`src/rtl/lzc_rr_arbiter_pkg.sv`:
```
// -----------------------------------------------------------------------------
// lzc_arb_pkg
// Shared types and helpers for the round-robin arbiter.
//   arb_state_e : lock FSM states (idle / locked on a stalled winner)
//   idx_width() : index width for n requesters, never less than 1 bit
// -----------------------------------------------------------------------------
package lzc_arb_pkg;

    typedef enum logic [0:0] {
        ARB_IDLE   = 1'b0,
        ARB_LOCKED = 1'b1
    } arb_state_e;

    function automatic int unsigned idx_width(int unsigned n);
        return (n > 1) ? $clog2(n) : 1;
    endfunction

endpackage

```
`src/rtl/lzc_rr_arbiter_lzc.sv`:
```
// -----------------------------------------------------------------------------
// lzc
// Leading/trailing zero counter.
//   in_i    : input vector
//   cnt_o   : MODE=0 -> number of trailing zeros (index of lowest set bit)
//             MODE=1 -> number of leading zeros
//             Reads 0 when the input is all-zero; qualify with empty_o.
//   empty_o : input vector is all-zero
// -----------------------------------------------------------------------------
module lzc #(
    parameter int unsigned WIDTH     = 8,
    parameter bit          MODE      = 1'b0,
    parameter int unsigned CNT_WIDTH = (WIDTH > 1) ? $clog2(WIDTH) : 1
) (
    input  logic [WIDTH-1:0]     in_i,
    output logic [CNT_WIDTH-1:0] cnt_o,
    output logic                 empty_o
);

    // Scan so that the bit nearest the counted end is written last and wins.
    always_comb begin
        cnt_o = '0;
        if (!MODE) begin
            for (int i = int'(WIDTH) - 1; i >= 0; i--) begin
                if (in_i[i]) begin
                    cnt_o = CNT_WIDTH'(i);
                end
            end
        end else begin
            for (int i = 0; i < int'(WIDTH); i++) begin
                if (in_i[i]) begin
                    cnt_o = CNT_WIDTH'(int'(WIDTH) - 1 - i);
                end
            end
        end
    end

    assign empty_o = ~|in_i;

endmodule

```
`src/rtl/lzc_rr_arbiter.sv`:
```
// -----------------------------------------------------------------------------
// lzc_rr_arbiter
// Round-robin arbiter sharing one downstream req/gnt port among NUM_REQ
// requesters. Starvation-free rotation; optionally holds its selection while
// the downstream port stalls.
//   clk_i, rst_i : clock, synchronous active-high reset
//   flush_i      : return pointer and lock FSM to their reset state
//   req_i        : per-requester request
//   data_i       : per-requester payload
//   gnt_o        : one-hot grant to the selected requester (only with gnt_i)
//   req_o        : downstream request (OR of all requests)
//   data_o       : payload of the selected requester
//   idx_o        : index of the selected requester
//   gnt_i        : downstream grant; transfer completes on req_o && gnt_i
// -----------------------------------------------------------------------------
module lzc_rr_arbiter
    import lzc_arb_pkg::*;
#(
    parameter int unsigned NUM_REQ    = 8,
    parameter int unsigned DATA_WIDTH = 32,
    parameter bit          LOCK_IN    = 1'b1,
    parameter int unsigned IDX_WIDTH  = idx_width(NUM_REQ)
) (
    input  logic                                 clk_i,
    input  logic                                 rst_i,
    input  logic                                 flush_i,
    input  logic [NUM_REQ-1:0]                   req_i,
    input  logic [NUM_REQ-1:0][DATA_WIDTH-1:0]   data_i,
    output logic [NUM_REQ-1:0]                   gnt_o,
    output logic                                 req_o,
    output logic [DATA_WIDTH-1:0]                data_o,
    output logic [IDX_WIDTH-1:0]                 idx_o,
    input  logic                                 gnt_i
);

    localparam int unsigned          CNT_W   = idx_width(2 * NUM_REQ);
    localparam logic [IDX_WIDTH-1:0] PTR_RST = IDX_WIDTH'(NUM_REQ - 1);

    arb_state_e           state_q;
    logic [IDX_WIDTH-1:0] ptr_q;
    logic [IDX_WIDTH-1:0] lock_idx_q;

    logic [IDX_WIDTH-1:0] w_winner;
    logic                 w_found;

    generate
        if (NUM_REQ > 1) begin : g_arb
            localparam logic [CNT_W-1:0] NUM_REQ_C = CNT_W'(NUM_REQ);

            logic [NUM_REQ-1:0] w_mask;
            logic [NUM_REQ-1:0] w_masked;
            logic [CNT_W-1:0]   w_cnt;
            logic               w_empty;

            // Only requesters strictly after the last winner are eligible in
            // the low half; the unmasked copy in the high half supplies the
            // wrap-around candidate.
            always_comb begin
                w_mask = '0;
                for (int i = 0; i < int'(NUM_REQ); i++) begin
                    w_mask[i] = (i > int'(ptr_q));
                end
            end

            assign w_masked = req_i & w_mask;

            lzc #(
                .WIDTH (2 * NUM_REQ),
                .MODE  (1'b0)
            ) i_lzc (
                .in_i    ({req_i, w_masked}),
                .cnt_o   (w_cnt),
                .empty_o (w_empty)
            );

            always_comb begin
                if (w_cnt < NUM_REQ_C) begin
                    w_winner = IDX_WIDTH'(w_cnt);
                end else begin
                    w_winner = IDX_WIDTH'(w_cnt - NUM_REQ_C);
                end
            end

            assign w_found = !w_empty;
        end else begin : g_single
            assign w_winner = '0;
            assign w_found  = req_i[0];
        end
    endgenerate

    assign req_o = |req_i;

    // With no request pending, idx_o falls back to the held lock index so it
    // never floats to X.
    always_comb begin
        if (state_q == ARB_LOCKED) begin
            idx_o = lock_idx_q;
        end else if (w_found) begin
            idx_o = w_winner;
        end else begin
            idx_o = lock_idx_q;
        end
    end

    assign data_o = data_i[idx_o];

    always_comb begin
        gnt_o        = '0;
        gnt_o[idx_o] = req_o && gnt_i;
    end

    // Flush still lets a same-cycle handshake through on gnt_o, but the
    // pointer returns to its reset value rather than recording that winner.
    always_ff @(posedge clk_i) begin
        if (rst_i) begin
            state_q    <= ARB_IDLE;
            ptr_q      <= PTR_RST;
            lock_idx_q <= '0;
        end else if (flush_i) begin
            state_q <= ARB_IDLE;
            ptr_q   <= PTR_RST;
        end else begin
            if (req_o && gnt_i) begin
                ptr_q <= idx_o;
            end
            case (state_q)
                ARB_IDLE: begin
                    if (LOCK_IN && req_o && !gnt_i) begin
                        state_q    <= ARB_LOCKED;
                        lock_idx_q <= w_winner;
                    end
                end
                ARB_LOCKED: begin
                    // A dropped locked request is a protocol error; recover by
                    // releasing the lock rather than granting a stale index.
                    if (gnt_i || !req_i[lock_idx_q]) begin
                        state_q <= ARB_IDLE;
                    end
                end
                default: state_q <= ARB_IDLE;
            endcase
        end
    end

endmodule

```
`config.mk`:
```
export PLATFORM = asap7
export DESIGN_NAME = lzc_rr_arbiter
export DESIGN_NICKNAME = d
export VERILOG_FILES = /design/src/rtl/lzc_rr_arbiter_pkg.sv /design/src/rtl/lzc_rr_arbiter_lzc.sv /design/src/rtl/lzc_rr_arbiter.sv
export SDC_FILE = /design/constraint.sdc
export NUM_CORES = 1
export LEC_CHECK = 0
export ABC_AREA = 1
export ABC_CLOCK_PERIOD_IN_PS = 1020
export BUFFER_PORTS_ARGS = -buffer_cell BUFx4_ASAP7_75t_R
export CORE_ASPECT_RATIO = 1.4
export CORE_MARGIN = 1
export CORE_UTILIZATION = 45
export CORNER = WC
export DETAILED_ROUTE_END_ITERATION = 8
export PLACE_DENSITY = 0.81
export SETUP_SLACK_MARGIN = 10.0
export SYNTH_ARGS = -nofsm -noshare
export SYNTH_HDL_FRONTEND = slang
export SYNTH_SLANG_ARGS = --single-unit
```
`constraint.sdc`:
```
# times in ps, capacitances in fF
create_clock -name clk_i -period 1020 [get_ports clk_i]
set_clock_uncertainty 5 [all_clocks]
set_input_delay 102 -clock clk_i [delete_from_list [all_inputs] [get_ports clk_i]]
set_output_delay 102 -clock clk_i [all_outputs]
set_load 1 [all_outputs]
```
Word level (Yosys, flattened, before mapping)
Index checks and enable logic that the tools add are counted.

Add/subtract/negate cells: 1. $lt $le $gt $ge: 11. Multiplexer cells: 28. Bitwise gates (word level): 4. Reduce and logical (&&, ||, !) cells: 10.

Operators by type and width (count): 32-bit binary-select mux with 3-bit select (1); 4-bit two-way mux (16); 32-bit two-way mux (1); 8-bit bitwise AND (2); 16-bit OR reduction (1); 3-bit greater-than comparator (first input constant) (4); 3-bit two-way mux (3); 3-bit by 4-bit < comparator with 1-bit output (second input constant) (2); 8-bit OR reduction (1); 2-bit by 3-bit greater-than comparator with 1-bit output (first input constant) (2); 4-bit < comparator (second input constant) (1); 1-bit two-way mux (4); 1-bit binary-select mux with 3-bit select (1); 1-bit demux with 3-bit select (1); 3-bit by 1-bit >= comparator with 1-bit output (second input constant) (1); 1-bit by 3-bit greater-than comparator with 1-bit output (first input constant) (1); 1-bit logical AND (3); 3-bit AND reduction (1); 3-bit by 1-bit subtractor with 3-bit output (second input constant) (1); 1-bit zero test (2); 1-bit NOT (2); 1-bit one-hot mux with 2 select lines (1); 2-bit OR reduction (1); 1-bit logical OR (1).

Flip-flop bits (word level): 7. Input port bits: 268. Output and inout bits: 44. Logic and storage cells: 57.

Depth between registers and ports, before layout
Gate-level depths: netlist of the first run.

Word-level depth: 25. Mapped depth: 15. Depth with buffers taken out: 12.

By module
From an unflattened synthesis of the first run, not the netlist that was laid out.

Cells, all modules: 706. Area total of the unflattened synthesis: 76.618 um^2.

Modules (own cells, without submodules): lzc_rr_arbiter (times used 1, cells each 664, area an instance 72.798 um^2, sequential area each 2.041 um^2); lzc (times used 1, cells each 42, area an instance 3.820 um^2, sequential area each 0.000 um^2).

Least setup slack after synthesis of the first run
No wires, ideal clock.

Path kind: flip-flop to output port. From: reg ptr_q[2]. To: out data_o[10]. Arrival: 530.3 ps. Data required time: 913.0 ps. Path slack: 382.7 ps. Cell stages (with the launch flop): 14. Buffers on the path: 1. Cell sequence: DFFHQNx1 -> INVx2 -> NAND2x1 -> NAND3x1 -> NAND2x2 -> AO21x1 -> OA21x2 -> AOI21x1 -> INVx4 -> NAND2x2 -> BUFx12f -> AOI21x1 -> AOI22x1 -> NAND2x1.

Word-level cells in the longest chain between the ends: 16. Elaborated cells on any way between the ends: 24. Classes of those cells: add/sub (1); order compare (8); mux (13); bitwise (1); reduce/logical (1).

RTL lines: start: declaration (line lzc_rr_arbiter.sv:40) `logic [IDX_WIDTH-1:0] ptr_q;`; start signal: assignment (line lzc_rr_arbiter.sv:124) `ptr_q <= idx_o;`; 3-bit greater-than comparator (line lzc_rr_arbiter.sv:61) `w_mask[i] = (i > int'(ptr_q));`; 8-bit bitwise AND * (line lzc_rr_arbiter.sv:65) `assign w_masked = req_i & w_mask;`; 4-bit two-way mux (8 in series) (line lzc_rr_arbiter_lzc.sv:25) `if (in_i[i]) begin`; 4-bit < comparator or 3-bit by 1-bit subtractor with 3-bit output (tied branches) (line lzc_rr_arbiter.sv:77, lzc_rr_arbiter.sv:80); 3-bit two-way mux (line lzc_rr_arbiter.sv:77) `if (w_cnt < NUM_REQ_C) begin`; 3-bit two-way mux * (line lzc_rr_arbiter.sv:98) `end else if (w_found) begin`; 3-bit two-way mux * (line lzc_rr_arbiter.sv:96) `if (state_q == ARB_LOCKED) begin`; named net idx_o[2] (line lzc_rr_arbiter.sv:32) `output logic [IDX_WIDTH-1:0] idx_o,`; 32-bit binary-select mux with 3-bit select * (line lzc_rr_arbiter.sv:105) `assign data_o = data_i[idx_o];`; 32-bit two-way mux (not written as such) * (line lzc_rr_arbiter.sv:105); end: declaration (line lzc_rr_arbiter.sv:31) `output logic [DATA_WIDTH-1:0] data_o,`.

The timed path passes the listed nets; every way through them passes the cells marked *. The select of a mux whose other input is x is not followed.

Worst setup path in the final report of the first run
From: reg ptr_q[2]. To: out data_o[16].

Word-level cells in the longest chain between the ends: 16. Elaborated cells on any way between the ends: 24. Classes of those cells: add/sub (1); order compare (8); mux (13); bitwise (1); reduce/logical (1).

RTL lines (line): 3-bit greater-than comparator (lzc_rr_arbiter.sv:61); 8-bit bitwise AND * (lzc_rr_arbiter.sv:65); 4-bit two-way mux (8 in series) (lzc_rr_arbiter_lzc.sv:25); 4-bit < comparator or 3-bit by 1-bit subtractor with 3-bit output (tied branches) (lzc_rr_arbiter.sv:77, lzc_rr_arbiter.sv:80); 3-bit two-way mux (lzc_rr_arbiter.sv:77); 3-bit two-way mux * (lzc_rr_arbiter.sv:98); 3-bit two-way mux * (lzc_rr_arbiter.sv:96); 32-bit binary-select mux with 3-bit select * (lzc_rr_arbiter.sv:105); 32-bit two-way mux (not written as such) * (lzc_rr_arbiter.sv:105).

Mark *: on every way between the ends. The rest lies on a longest branch, timed or not. The select of a mux whose other input is x is not followed.

==> results of run 1 <==
## cell usage in the layout (no fill, tap or decap), types with 2 or more instances in the layout
master,synthesis,routed
AOI21x1,141,141
BUFx5,2,4
NAND2x1,169,169
INVx4,2,2
AND3x2,2,2
OR3x1,2,2
NOR2x1,9,9
OAI21x1,9,9
BUFx2,21,3
INVx1,283,283
AND2x4,2,2
DFFHQNx1,7,7
OA21x2,6,6
INVx2,7,7
AND3x1,10,10
BUFx6f,2,3
AND2x2,4,4
AOI22x1,64,64
AO21x1,12,12
BUFx4,4,314
NAND2x2,6,6
## report_power, final
group / switching, mW / internal (mW)
clock network: 0.00245 / 0.00485
logic: 0.0701 / 0.0670
registers: 0.000516 / 0.00692
total: 0.0730 / 0.0787
## logic make-up (layout without fill, tap and decap cells)
logic type / after synthesis / in the layout / synth area share, %
AO/OA/AOI/OAI: 236 / 236 / 43.1
buffers and inverters: 333 / 617 / 26.1
flip-flops: 7 / 7 / 3.03
AND/OR/NAND/NOR: 207 / 207 / 27.8
## cell usage after synthesis
cell type | number | area [µm²]
AND2x2 | 4 | 0.350
AND2x4 | 2 | 0.292
AND3x1 | 10 | 0.875
AND3x2 | 2 | 0.204
AO21x1 | 12 | 1.05
AO21x2 | 1 | 0.102
AO32x1 | 1 | 0.117
AOI211x1 | 1 | 0.175
AOI21x1 | 141 | 16.4
AOI22x1 | 64 | 9.33
BUFx12f | 6 | 1.57
BUFx2 | 21 | 1.53
BUFx3 | 4 | 0.350
BUFx4 | 4 | 0.408
BUFx4f | 2 | 0.233
BUFx5 | 2 | 0.233
BUFx6f | 2 | 0.292
DFFHQNx1 | 7 | 2.04
INVx1 | 283 | 12.4
INVx2 | 7 | 0.408
INVx4 | 2 | 0.175
NAND2x1 | 169 | 14.8
NAND2x2 | 6 | 0.875
NAND3x1 | 1 | 0.160
NOR2x1 | 9 | 0.787
NOR2x2 | 1 | 0.146
OA211x2 | 1 | 0.117
OA21x2 | 6 | 0.612
OAI21x1 | 9 | 1.05
OR2x2 | 1 | 0.0875
OR3x1 | 2 | 0.175
## layout make-up
class | count | area [µm²] | share of cell area [%]
well taps | 106 | 3.09 | 3.12
flip-flops and latches | 7 | 2.04 | 2.06
repair buffers | 321 | 32.9 | 33.2
multi-input cells | 443 | 47.7 | 48.2
clock buffers | 4 | 0.379 | 0.383
inverters | 292 | 13.0 | 13.1
## routing by layer
metal	vias up	wire length (µm)
M5	0	319
M3	423	834
M2	3069	586
M4	225	243
M1	2902	-
M6	0	0
M7	-	0
## how the worst max path moves through the flow
| stage | from | endpoint | slack [ps] | cells after the start |
|---|---|---|---|---|
| finish | ptr_q[2]$_SDFFE_PP1P_ | data_o[16] | 125 | 14 |
| global route | ptr_q[2]$_SDFFE_PP1P_ | data_o[29] | 94 | 14 |
| floorplan | ptr_q[2]$_SDFFE_PP1P_ | data_o[10] | 383 | 13 |
| CTS | ptr_q[2]$_SDFFE_PP1P_ | data_o[29] | 123 | 14 |
| detailed placement | req_i[6] | data_o[29] | 191 | 15 |
| global placement | req_i[6] | data_o[29] | 197 | 15 |
## critical path, stage by stage (launching register included)
cell,delay (ps)
DFFHQNx1,114
NOR2x2,35
INVx2,17
NAND3x1,41
NAND2x2,24
AO21x1,38
OA21x2,40
AOI21x1,59
INVx4,33
NAND2x2,90
BUFx5,99
AOI21x1,29
AOI22x1,32
NAND2x1,18
BUFx4,42
## through the flow
step | std cells | area (µm²) | worst slack [ps] | power [mW]
floorplan | 783 | 67.4 | 383 | 0.103
global placement | 1169 | 98.7 | 197 | 0.146
detailed placement | 1169 | 98.7 | 191 | 0.147
CTS | 1173 | 99.1 | 123 | 0.154
global route | 1173 | 99.1 | 93.8 | 0.161
finish | 1173 | 99.1 | 125 | 0.153
## flip-flops by register name (all words and copies together), names as in the netlist
register and flops:
state_q 1, ptr_q 3, lock_idx_q 3
==> reports/metrics.yaml, run 1 <==
place:
  gp_congestion: 0.566
  io_buffers: 311
  dp_hpwl_mm: 1.73
timing:
  setup_tns_ps: 0
  slew_headroom_pct: 17.3
  fin_crit_ps: 895
  finalHoldViolCount: 0
  slew_violations: 0
  worst_pin_slew_ps: 265
  fmax_mhz: 1120
  setup_viol: 0
  finalCritPeriodShare_pct: 87.8
  rsz0062_at_grt: "false"
  hold_slack_ps: 56.2
synthesis:
  syn_avg_cell_area_um2: 0.0860
  synth_cell_type_count: 31
  yosys_warnings: 1
  syn_area_um2: 67.4
  yosysSeqAreaShare_pct: 3.03
  syn_inst: 783
  ys_ff_latch: 7
  syn_nets: 1051
power:
  power.density_nw_per_um2: 1540
  p_leak_nw: 1130
  ir_drop_mv: 0.813
worst_hold_path:
  hold_class: "input pin to flop"
  min_from: "gnt_i"
  min_path_cells: 2
  hold_end: "state_q$_SDFF_PP0_"
clock_tree:
  cts_max_path_buffers: 2
  cts.repair.resized: 0
  cts-root-buf: "BUFx4"
  clock_latency_ps: 66
  clk_pin_slew_ps: 19
  h-tree-depth: 1
  cts_tree: "done"
  cts_setup_buffers: 0
  cts_made_buffers: 3
  ctsHoldBuffers: 0
  cts.sinks: 7
die:
  die_w_um: 12.3
  rows: 53
  io_pins: 312
  dieArea_um2: 203
  die_h_um: 16.5
  start_util_pct: 45.6
  coreArea_um2: 148
drt:
  drt_pass1_iterations: 3
  drc: 0
  ant_nets: 0
  vias: 6619
  totalWireLength_mm: 1.98
  via_per_inst: 5.64
  drt_iter0_drc: 119
  wire_per_inst_um: 1.69
grt:
  grt_pass1_vias: 6841
  m2_usage_pct: 21.4
  top_usage_layer: "M3"
  grt.overflow.total: 0
  grt_max_degree: 77
  grt_pass1_wl_mm: 3.11
  globalRoutem3Util_pct: 21.7
  grtUsagem4_pct: 5.70
  grt_use_total_pct: 11.8
critical_path:
  start_kind: "flop"
  endpoint_kind: "primary output"
  cp_data_arrival_time_ps: 788
  required_ps: 913
  reg2regPathDepth: 10
  critical_path_class: "flop to primary output"
  rrSetupSlack_ps: 564
  r2r-end: "ptr_q[0]$_SDFFE_PP1P_"
  worst-path-max-fanout: 17
  regToRegStartpoint: "ptr_q[2]$_SDFFE_PP1P_"
finish:
  fill_cells: 868
  area_delta_synth_final_pct: 47.1
  fin_util_pct: 67.1
  nNetsFinal: 1336
  drive_above_1_share_pct: 33.6
  antenna_cells: 0
job:
  cap_viol_max_count: 0
outcome:
  status: "finished, final reports clean"
Power figures use the tool's default switching activity.
==> run 2, diff against run 1 <==
Settings changed: ABC_AREA 1 to default, PLACE_DENSITY 0.81 to 0.83.
==> run 2 against run 1 <==
  * Global-route usage rose by 3.7 points
  * Critical endpoint is now data_o[2]
  * Combinational power decreased by 7%
  * Largest power group unchanged
  * Fmax is 2.5% higher
  * Flip-flop and latch count stayed put
  * Sequential share of layout area increased by 0.24 points
  * Die area down 8.8%
  * Sequential power up 6.0%
  * Area after synthesis decreased by 10%
  * Via count rose by 13%
  * Non-clock buffer count rose by 1
==> reports/metrics.yaml, run 2 <==
outcome:
  status: "finished, final reports clean"  # unchanged
synthesis:
  yosysMostFrequentCell: "OA21x2"  # was INVx1
  syn_area_um2: 60.5  # was 67.4 µm²
  synth_top_area_share_pct: 44.5  # was 24.4%
  ys_ff_latch: 7  # unchanged
  synth_area_leaders: "OA21x2 (45%), AND3x1 (20%), BUFx2 (6.3%), OR4x1 (5.7%), DFFHQNx1 (3.4%)"  # was AOI21x1 (24%), NAND2x1 (22%), INVx1 (18%), AOI22x1 (14%), DFFHQNx1 (3.0%)
  yosys_warnings: 1  # unchanged
  yosysTopAreaCell: "OA21x2"  # was AOI21x1
  async_reset_ff_share_pct: 0  # unchanged
  syn_avg_cell_area_um2: 0.100  # was 0.0860 µm²
  syn_inst: 605  # was 783
  yosysSeqAreaShare_pct: 3.37  # was 3.03%
  synth_common_cells: "OA21x2 (264), AND3x1 (140), BUFx2 (52)"  # was INVx1 (283), NAND2x1 (169), AOI21x1 (141)
  synth_cell_type_count: 32  # was 31
  syn_nets: 873  # was 1051
  ys.flop_type: "DFFHQNx1"  # unchanged
die:
  rows: 50  # was 53
  coreArea_um2: 132  # was 148 µm²
  io_pins: 312  # unchanged
  start_util_pct: 45.9  # was 45.6%
  die_h_um: 15.7  # was 16.5 µm
  die_w_um: 11.8  # was 12.3 µm
  dieArea_um2: 185  # was 203 µm²
clock_tree:
  cts-root-buf: "BUFx4"  # unchanged
  clock_latency_ps: 65  # was 66 ps
  cts_made_buffers: 3  # unchanged
  cts_tree: "done"  # unchanged
  cts_setup_buffers: 0  # unchanged
  cts_max_path_buffers: 2  # unchanged
  cts.sinks: 7  # unchanged
  clk_pin_slew_ps: 19  # about the same
  ctsHoldBuffers: 0  # unchanged
  cts.repair.resized: 0  # unchanged
  h-tree-depth: 1  # unchanged
grt:
  grt_use_total_pct: 15.5  # was 11.8%
  grt_pass1_vias: 6837  # was 6841
  grt_max_degree: 79  # was 77
  grt_pass1_wl_mm: 3.67  # was 3.11 mm
  grt.overflow.total: 0  # unchanged
critical_path:
  critPathTopFamily: "compound AO/OA/AOI/OAI gates"  # was simple AND/OR/NAND/NOR gates
  worst-path-max-fanout: 41  # was 17
  cp_data_arrival_time_ps: 766  # was 788 ps
  endpoint_kind: "primary output"  # unchanged
  reg2regPathDepth: 8  # was 10
  path_cells: "NAND2x1 -> AND4x1 -> OA21x2 -> BUFx2 -> OA21x2 -> OA21x2 -> OR4x1 -> BUFx4"  # was NOR2x2 -> INVx2 -> NAND3x1 -> NAND2x2 -> AO21x1 -> OA21x2 -> AOI21x1 -> INVx4 -> NAND2x2 -> BUFx5 -> AOI21x1 -> AOI22x1 -> NAND2x1 -> BUFx4
  critical_path_depth: 8  # was 14
  start_kind: "flop"  # unchanged
  required_ps: 913  # about the same
  cp_common_cell: "OA21x2"
  critPathBufInv: 2  # was 4
  slowest_stage: "DFFHQNx1"  # unchanged
  critPathMaxStageDelay_ps: 147  # was 114 ps
  critical_path_class: "flop to primary output"  # unchanged
timing:
  finalHoldViolCount: 0  # unchanged
  worst_pin_slew_ps: 291  # was 265 ps
  fin_crit_ps: 873  # was 895 ps
  fmax_mhz: 1150  # was 1120 MHz
  slew_violations: 0  # unchanged
  rsz0062_at_grt: "false"  # unchanged
  slew_headroom_pct: 8.96  # was 17.3%
  setup_tns_ps: 0  # unchanged
  finalCritPeriodShare_pct: 85.6  # was 87.8%
  setup_viol: 0  # unchanged
finish:
  nNetsFinal: 1122  # was 1336
  mostFrequentLayoutCell: "BUFx4"  # unchanged
  final_cell_mix: "BUFx4 (314), OA21x2 (264), AND3x1 (140)"  # was BUFx4 (314), INVx1 (283), NAND2x1 (169)
  antenna_cells: 0  # unchanged
  layout.cells.non_filler: 953  # was 1173
  area_delta_synth_final_pct: 46.7  # was 47.1%
  fill_cells: 785  # was 868
  design_area_um2: 88.8  # was 99.1 µm²
  drive_above_1_share_pct: 71.9  # was 33.6%
  top_regs: "lock_idx_q x3, ptr_q x3, state_q x1"  # unchanged
place:
  dp.cells: 949  # was 1169
  io_buffers: 311  # unchanged
  placed_area_um2: 88.4  # was 98.7 µm²
  gp_congestion: 0.629  # was 0.566
  dp_hpwl_mm: 1.98  # was 1.73 mm
power:
  power_mw: 0.144  # was 0.153 mW
  power.density_nw_per_um2: 1620  # was 1540 nW/µm²
  ir_drop_mv: 0.691  # was 0.813 mV
  p_leak_nw: 1310  # was 1130 nW
drt:
  drc: 0  # unchanged
  routed-wl-m4_um: 381  # was 243 µm
  totalWireLength_mm: 2.53  # was 1.98 mm
  wire_per_inst_um: 2.65  # was 1.69 µm
  drt_iter0_drc: 274  # was 119
  dr_wl_m3_mm: 1.15  # was 834 µm
  ant_nets: 0  # unchanged
  via_per_inst: 7.85  # was 5.64
  vias: 7478  # was 6619
  wl_m2_um: 745  # was 586 µm
  drt_pass1_iterations: 4  # was 3
worst_hold_path:
  hold_class: "input pin to flop"  # unchanged
  min_path_cells: 3  # was 2
job:
  cap_viol_max_count: 0  # unchanged
run 2: worst register-to-register path: stages (launching register included):
cell and delay (ps):
DFFHQNx1 123, AND3x1 65, NAND2x1 28, AND3x1 42, AOI21x1 23, BUFx2 136, NAND2x1 94, INVx2 46
AO21x1 35
run 2: path summary, 6_finish.rpt:
path                                            start                     to  slack (ps)
worst min register to register     state_q$_SDFF_PP0_     state_q$_SDFF_PP0_         122
worst min-delay path                            gnt_i     state_q$_SDFF_PP0_          74
worst max-delay path            ptr_q[2]$_SDFFE_PP1P_              data_o[2]         147
worst max register to register  ptr_q[0]$_SDFFE_PP1P_  ptr_q[0]$_SDFFE_PP1P_         407
run 2: logic make-up after synthesis:
family | count (synthesis) | synth area share, %
buffers and inverters | 88 | 13.6
flip-flops | 7 | 3.37
adder cells (fa/ha/maj) | 1 | 0.217
AO/OA/AOI/OAI | 296 | 51.0
AND/OR/NAND/NOR | 213 | 31.8
run 2: layout make-up:
type | instances | area, µm² | area share (%)
Multi-Input combinational cell | 510 | 50.2 | 56.6
Tap cell | 100 | 2.92 | 3.28
Clock buffer | 4 | 0.379 | 0.427
Sequential cell | 7 | 2.04 | 2.30
Inverter | 10 | 0.467 | 0.525
Timing Repair Buffer | 322 | 32.8 | 36.9
run 2: metal layers:
metal	up-vias	global-route usage [%]	part of all wire (%)
M7	-	0	0
M6	2	0	0
M5	2	8.02	9.8
M4	202	6.01	15
M3	737	29.8	46
M2	3776	32.2	29
M1	2759	-	-
run 2: stage by stage:
step | hold slack (ps) | setup WS (ps) | util (%)
floorplan | 107 | 383 | -
global placement | 120 | 204 | 67.0
detailed placement | 121 | 196 | 67.0
CTS | 74.9 | 152 | 67.3
global route | 77.6 | 128 | 67.3
finish | 74.4 | 147 | 67.3
run 2: report_power, final:
| part | switching [mW] | internal, mW | total (mW) |
|---|---|---|---|
| clock network | 0.00239 | 0.00484 | 0.00724 |
| logic | 0.0478 | 0.0795 | 0.129 |
| registers | 0.000952 | 0.00693 | 0.00790 |
==> run 3, diff against run 2 <==
Settings changed: ABC_CLOCK_PERIOD_IN_PS 1020 to default, GPL_TIMING_DRIVEN from default to 0.
==> run 3 against run 2 <==
  * Combinational power up 7%
  * Fmax increased by 14%
  * Final cell count increased by 6.9%
  * Sequential share of layout area down 0.16 points
  * Setup slack better by 110 ps
  * Total power increased by 6.3%
  * Register-to-register slack gained 62 ps
==> reports/metrics.yaml, run 3 (same netlist as run 2, synthesis figures left out) <==
timing:
  fmax_mhz: 1300  # was 1150 MHz
  rsz0062_at_grt: "false"  # unchanged
  setup_tns_ps: 0  # unchanged
  finalHoldViolCount: 0  # unchanged
  worst_pin_slew_ps: 104  # was 291 ps
  setup_viol: 0  # unchanged
  slew_headroom_pct: 67.6  # was 8.96%
  fin_crit_ps: 768  # was 873 ps
  finalCritPeriodShare_pct: 75.3  # was 85.6%
  slew_violations: 0  # unchanged
grt:
  grt_max_degree: 11  # was 79
  grt_pass1_vias: 7346  # was 6837
  grtUsagem4_pct: 6.40  # was 6.01%
  top_usage_layer: "M3"  # was M2
  globalRoutem3Util_pct: 36.3  # was 29.8%
  grt.overflow.total: 0  # unchanged
  grt_use_total_pct: 17.4  # was 15.5%
  grt_pass1_wl_mm: 4.03  # was 3.67 mm
  m2_usage_pct: 34.0  # was 32.2%
drt:
  routed-wl-m4_um: 451  # was 381 µm
  drc: 0  # unchanged
  via_per_inst: 7.66  # was 7.85
  totalWireLength_mm: 2.79  # was 2.53 mm
  drt_pass1_iterations: 4  # unchanged
  wire_per_inst_um: 2.74  # was 2.65 µm
  ant_nets: 0  # unchanged
  drt_iter0_drc: 145  # was 274
  wl_m2_um: 794  # was 745 µm
  vias: 7807  # was 7478
  dr_wl_m3_mm: 1.30  # was 1.15 mm
clock_tree:
  cts_setup_buffers: 0  # unchanged
  cts_made_buffers: 3  # unchanged
  cts_tree: "done"  # unchanged
  ctsHoldBuffers: 0  # unchanged
  cts.repair.resized: 0  # unchanged
  clk_pin_slew_ps: 21  # was 19 ps
  h-tree-depth: 1  # unchanged
  cts-root-buf: "BUFx4"  # unchanged
  clock_latency_ps: 66  # was 65 ps
  cts_max_path_buffers: 2  # unchanged
  cts.sinks: 7  # unchanged
critical_path:
  start_kind: "flop"  # unchanged
  critical_path_class: "flop to primary output"  # unchanged
  required_ps: 913  # about the same
  endpoint_kind: "primary output"  # unchanged
  worst-path-max-fanout: 10  # was 41
  cp_data_arrival_time_ps: 661  # was 766 ps
power:
  p_leak_nw: 1480  # was 1310 nW
  power.density_nw_per_um2: 1600  # was 1620 nW/µm²
  ir_drop_mv: 0.565  # was 0.691 mV
  power_mw: 0.153  # was 0.144 mW
die:
  io_pins: 312  # unchanged
  rows: 50  # unchanged
  dieArea_um2: 185  # unchanged
  start_util_pct: 45.9  # unchanged
  coreArea_um2: 132  # unchanged
  die_w_um: 11.8  # unchanged
  die_h_um: 15.7  # unchanged
finish:
  area_delta_synth_final_pct: 57.7  # was 46.7%
  final_cell_mix: "BUFx4 (313), OA21x2 (264), AND3x1 (140)"  # was BUFx4 (314), OA21x2 (264), AND3x1 (140)
  layout.cells.non_filler: 1019  # was 953
  antenna_cells: 0  # unchanged
  fill_cells: 793  # was 785
  mostFrequentLayoutCell: "BUFx4"  # unchanged
  drive_above_1_share_pct: 73.9  # was 71.9%
  top_regs: "lock_idx_q x3, ptr_q x3, state_q x1"  # unchanged
  nNetsFinal: 1188  # was 1122
worst_hold_path:
  hold_class: "input pin to flop"  # unchanged
place:
  dp_hpwl_mm: 2.34  # was 1.98 mm
  dp.cells: 1015  # was 949
  gp_congestion: 0.637  # was 0.629
  io_buffers: 310  # was 311
job:
  cap_viol_max_count: 0  # unchanged
outcome:
  status: "finished, final reports clean"  # unchanged
==> run 3: cell types whose count changed in the layout (fill, tap and decap cells not counted), sizes merged <==
cell,change
BUF,+66
==> run 3: power by group <==
part	internal (mW)	total (mW)	switching (mW)
sequential	0.00692	0.00734	0.000397
combinational	0.0843	0.138	0.0522
clock	0.00485	0.00750	0.00265
total	0.0961	0.153	0.0553
==> run 3: worst paths after layout <==
| check | slack, ps | end | depth (start not counted) | startpoint |
|---|---|---|---|---|
| setup / recovery | 252 | data_o[28] | 10 | ptr_q[2]$_SDFFE_PP1P_ |
| setup reg to reg | 469 | ptr_q[0]$_SDFFE_PP1P_ | 9 | ptr_q[2]$_SDFFE_PP1P_ |
| hold / removal | 74 | state_q$_SDFF_PP0_ | 3 | gnt_i |
| hold reg to reg | 124 | state_q$_SDFF_PP0_ | 2 | state_q$_SDFF_PP0_ |
==> run 3: worst max-delay path, cell delays in order (launching register included) <==
cell and delay [ps]:
DFFHQNx1 97, BUFx2 66, NAND2x1 47, AND4x1 62, OAI21x1 27, BUFx2 57
BUFx2 61, AND3x1 35, OA21x2 36, OR4x1 59, BUFx4 44
==> run 3: layout make-up <==
cell class	count	area, µm²	share of cell area [%]
Multi-Input combinational cell	510	50.2	52.6
Tap cell	100	2.92	3.06
Timing Repair Buffer	310	31.6	33.2
Sequential cell	7	2.04	2.14
Inverter	10	0.467	0.489
Clock buffer	4	0.379	0.397
Buffer	78	7.79	8.16
==> run 3: routing by layer <==
| metal | part of all wire [%] | vias up |
|---|---|---|
| M2 | 28 | 3927 |
| M4 | 16 | 203 |
| M3 | 46 | 778 |
| M6 | 0 | 4 |
| M1 | - | 2891 |
| M5 | 9.0 | 4 |
| M7 | 0 | - |
==> run 3: per-stage QoR <==
stage / utilization (%) / hold WS (ps) / setup slack, ps / area, µm²
3_3_place_gp: 72.0 / 124 / 273 / 95.1
6_report: 72.3 / 73.9 / 252 / 95.4
2_1_floorplan: - / 107 / 383 / 60.5
5_1_grt: 72.3 / 77.1 / 237 / 95.4
3_5_place_dp: 72.0 / 124 / 270 / 95.1
4_1_cts: 72.3 / 74.6 / 260 / 95.4
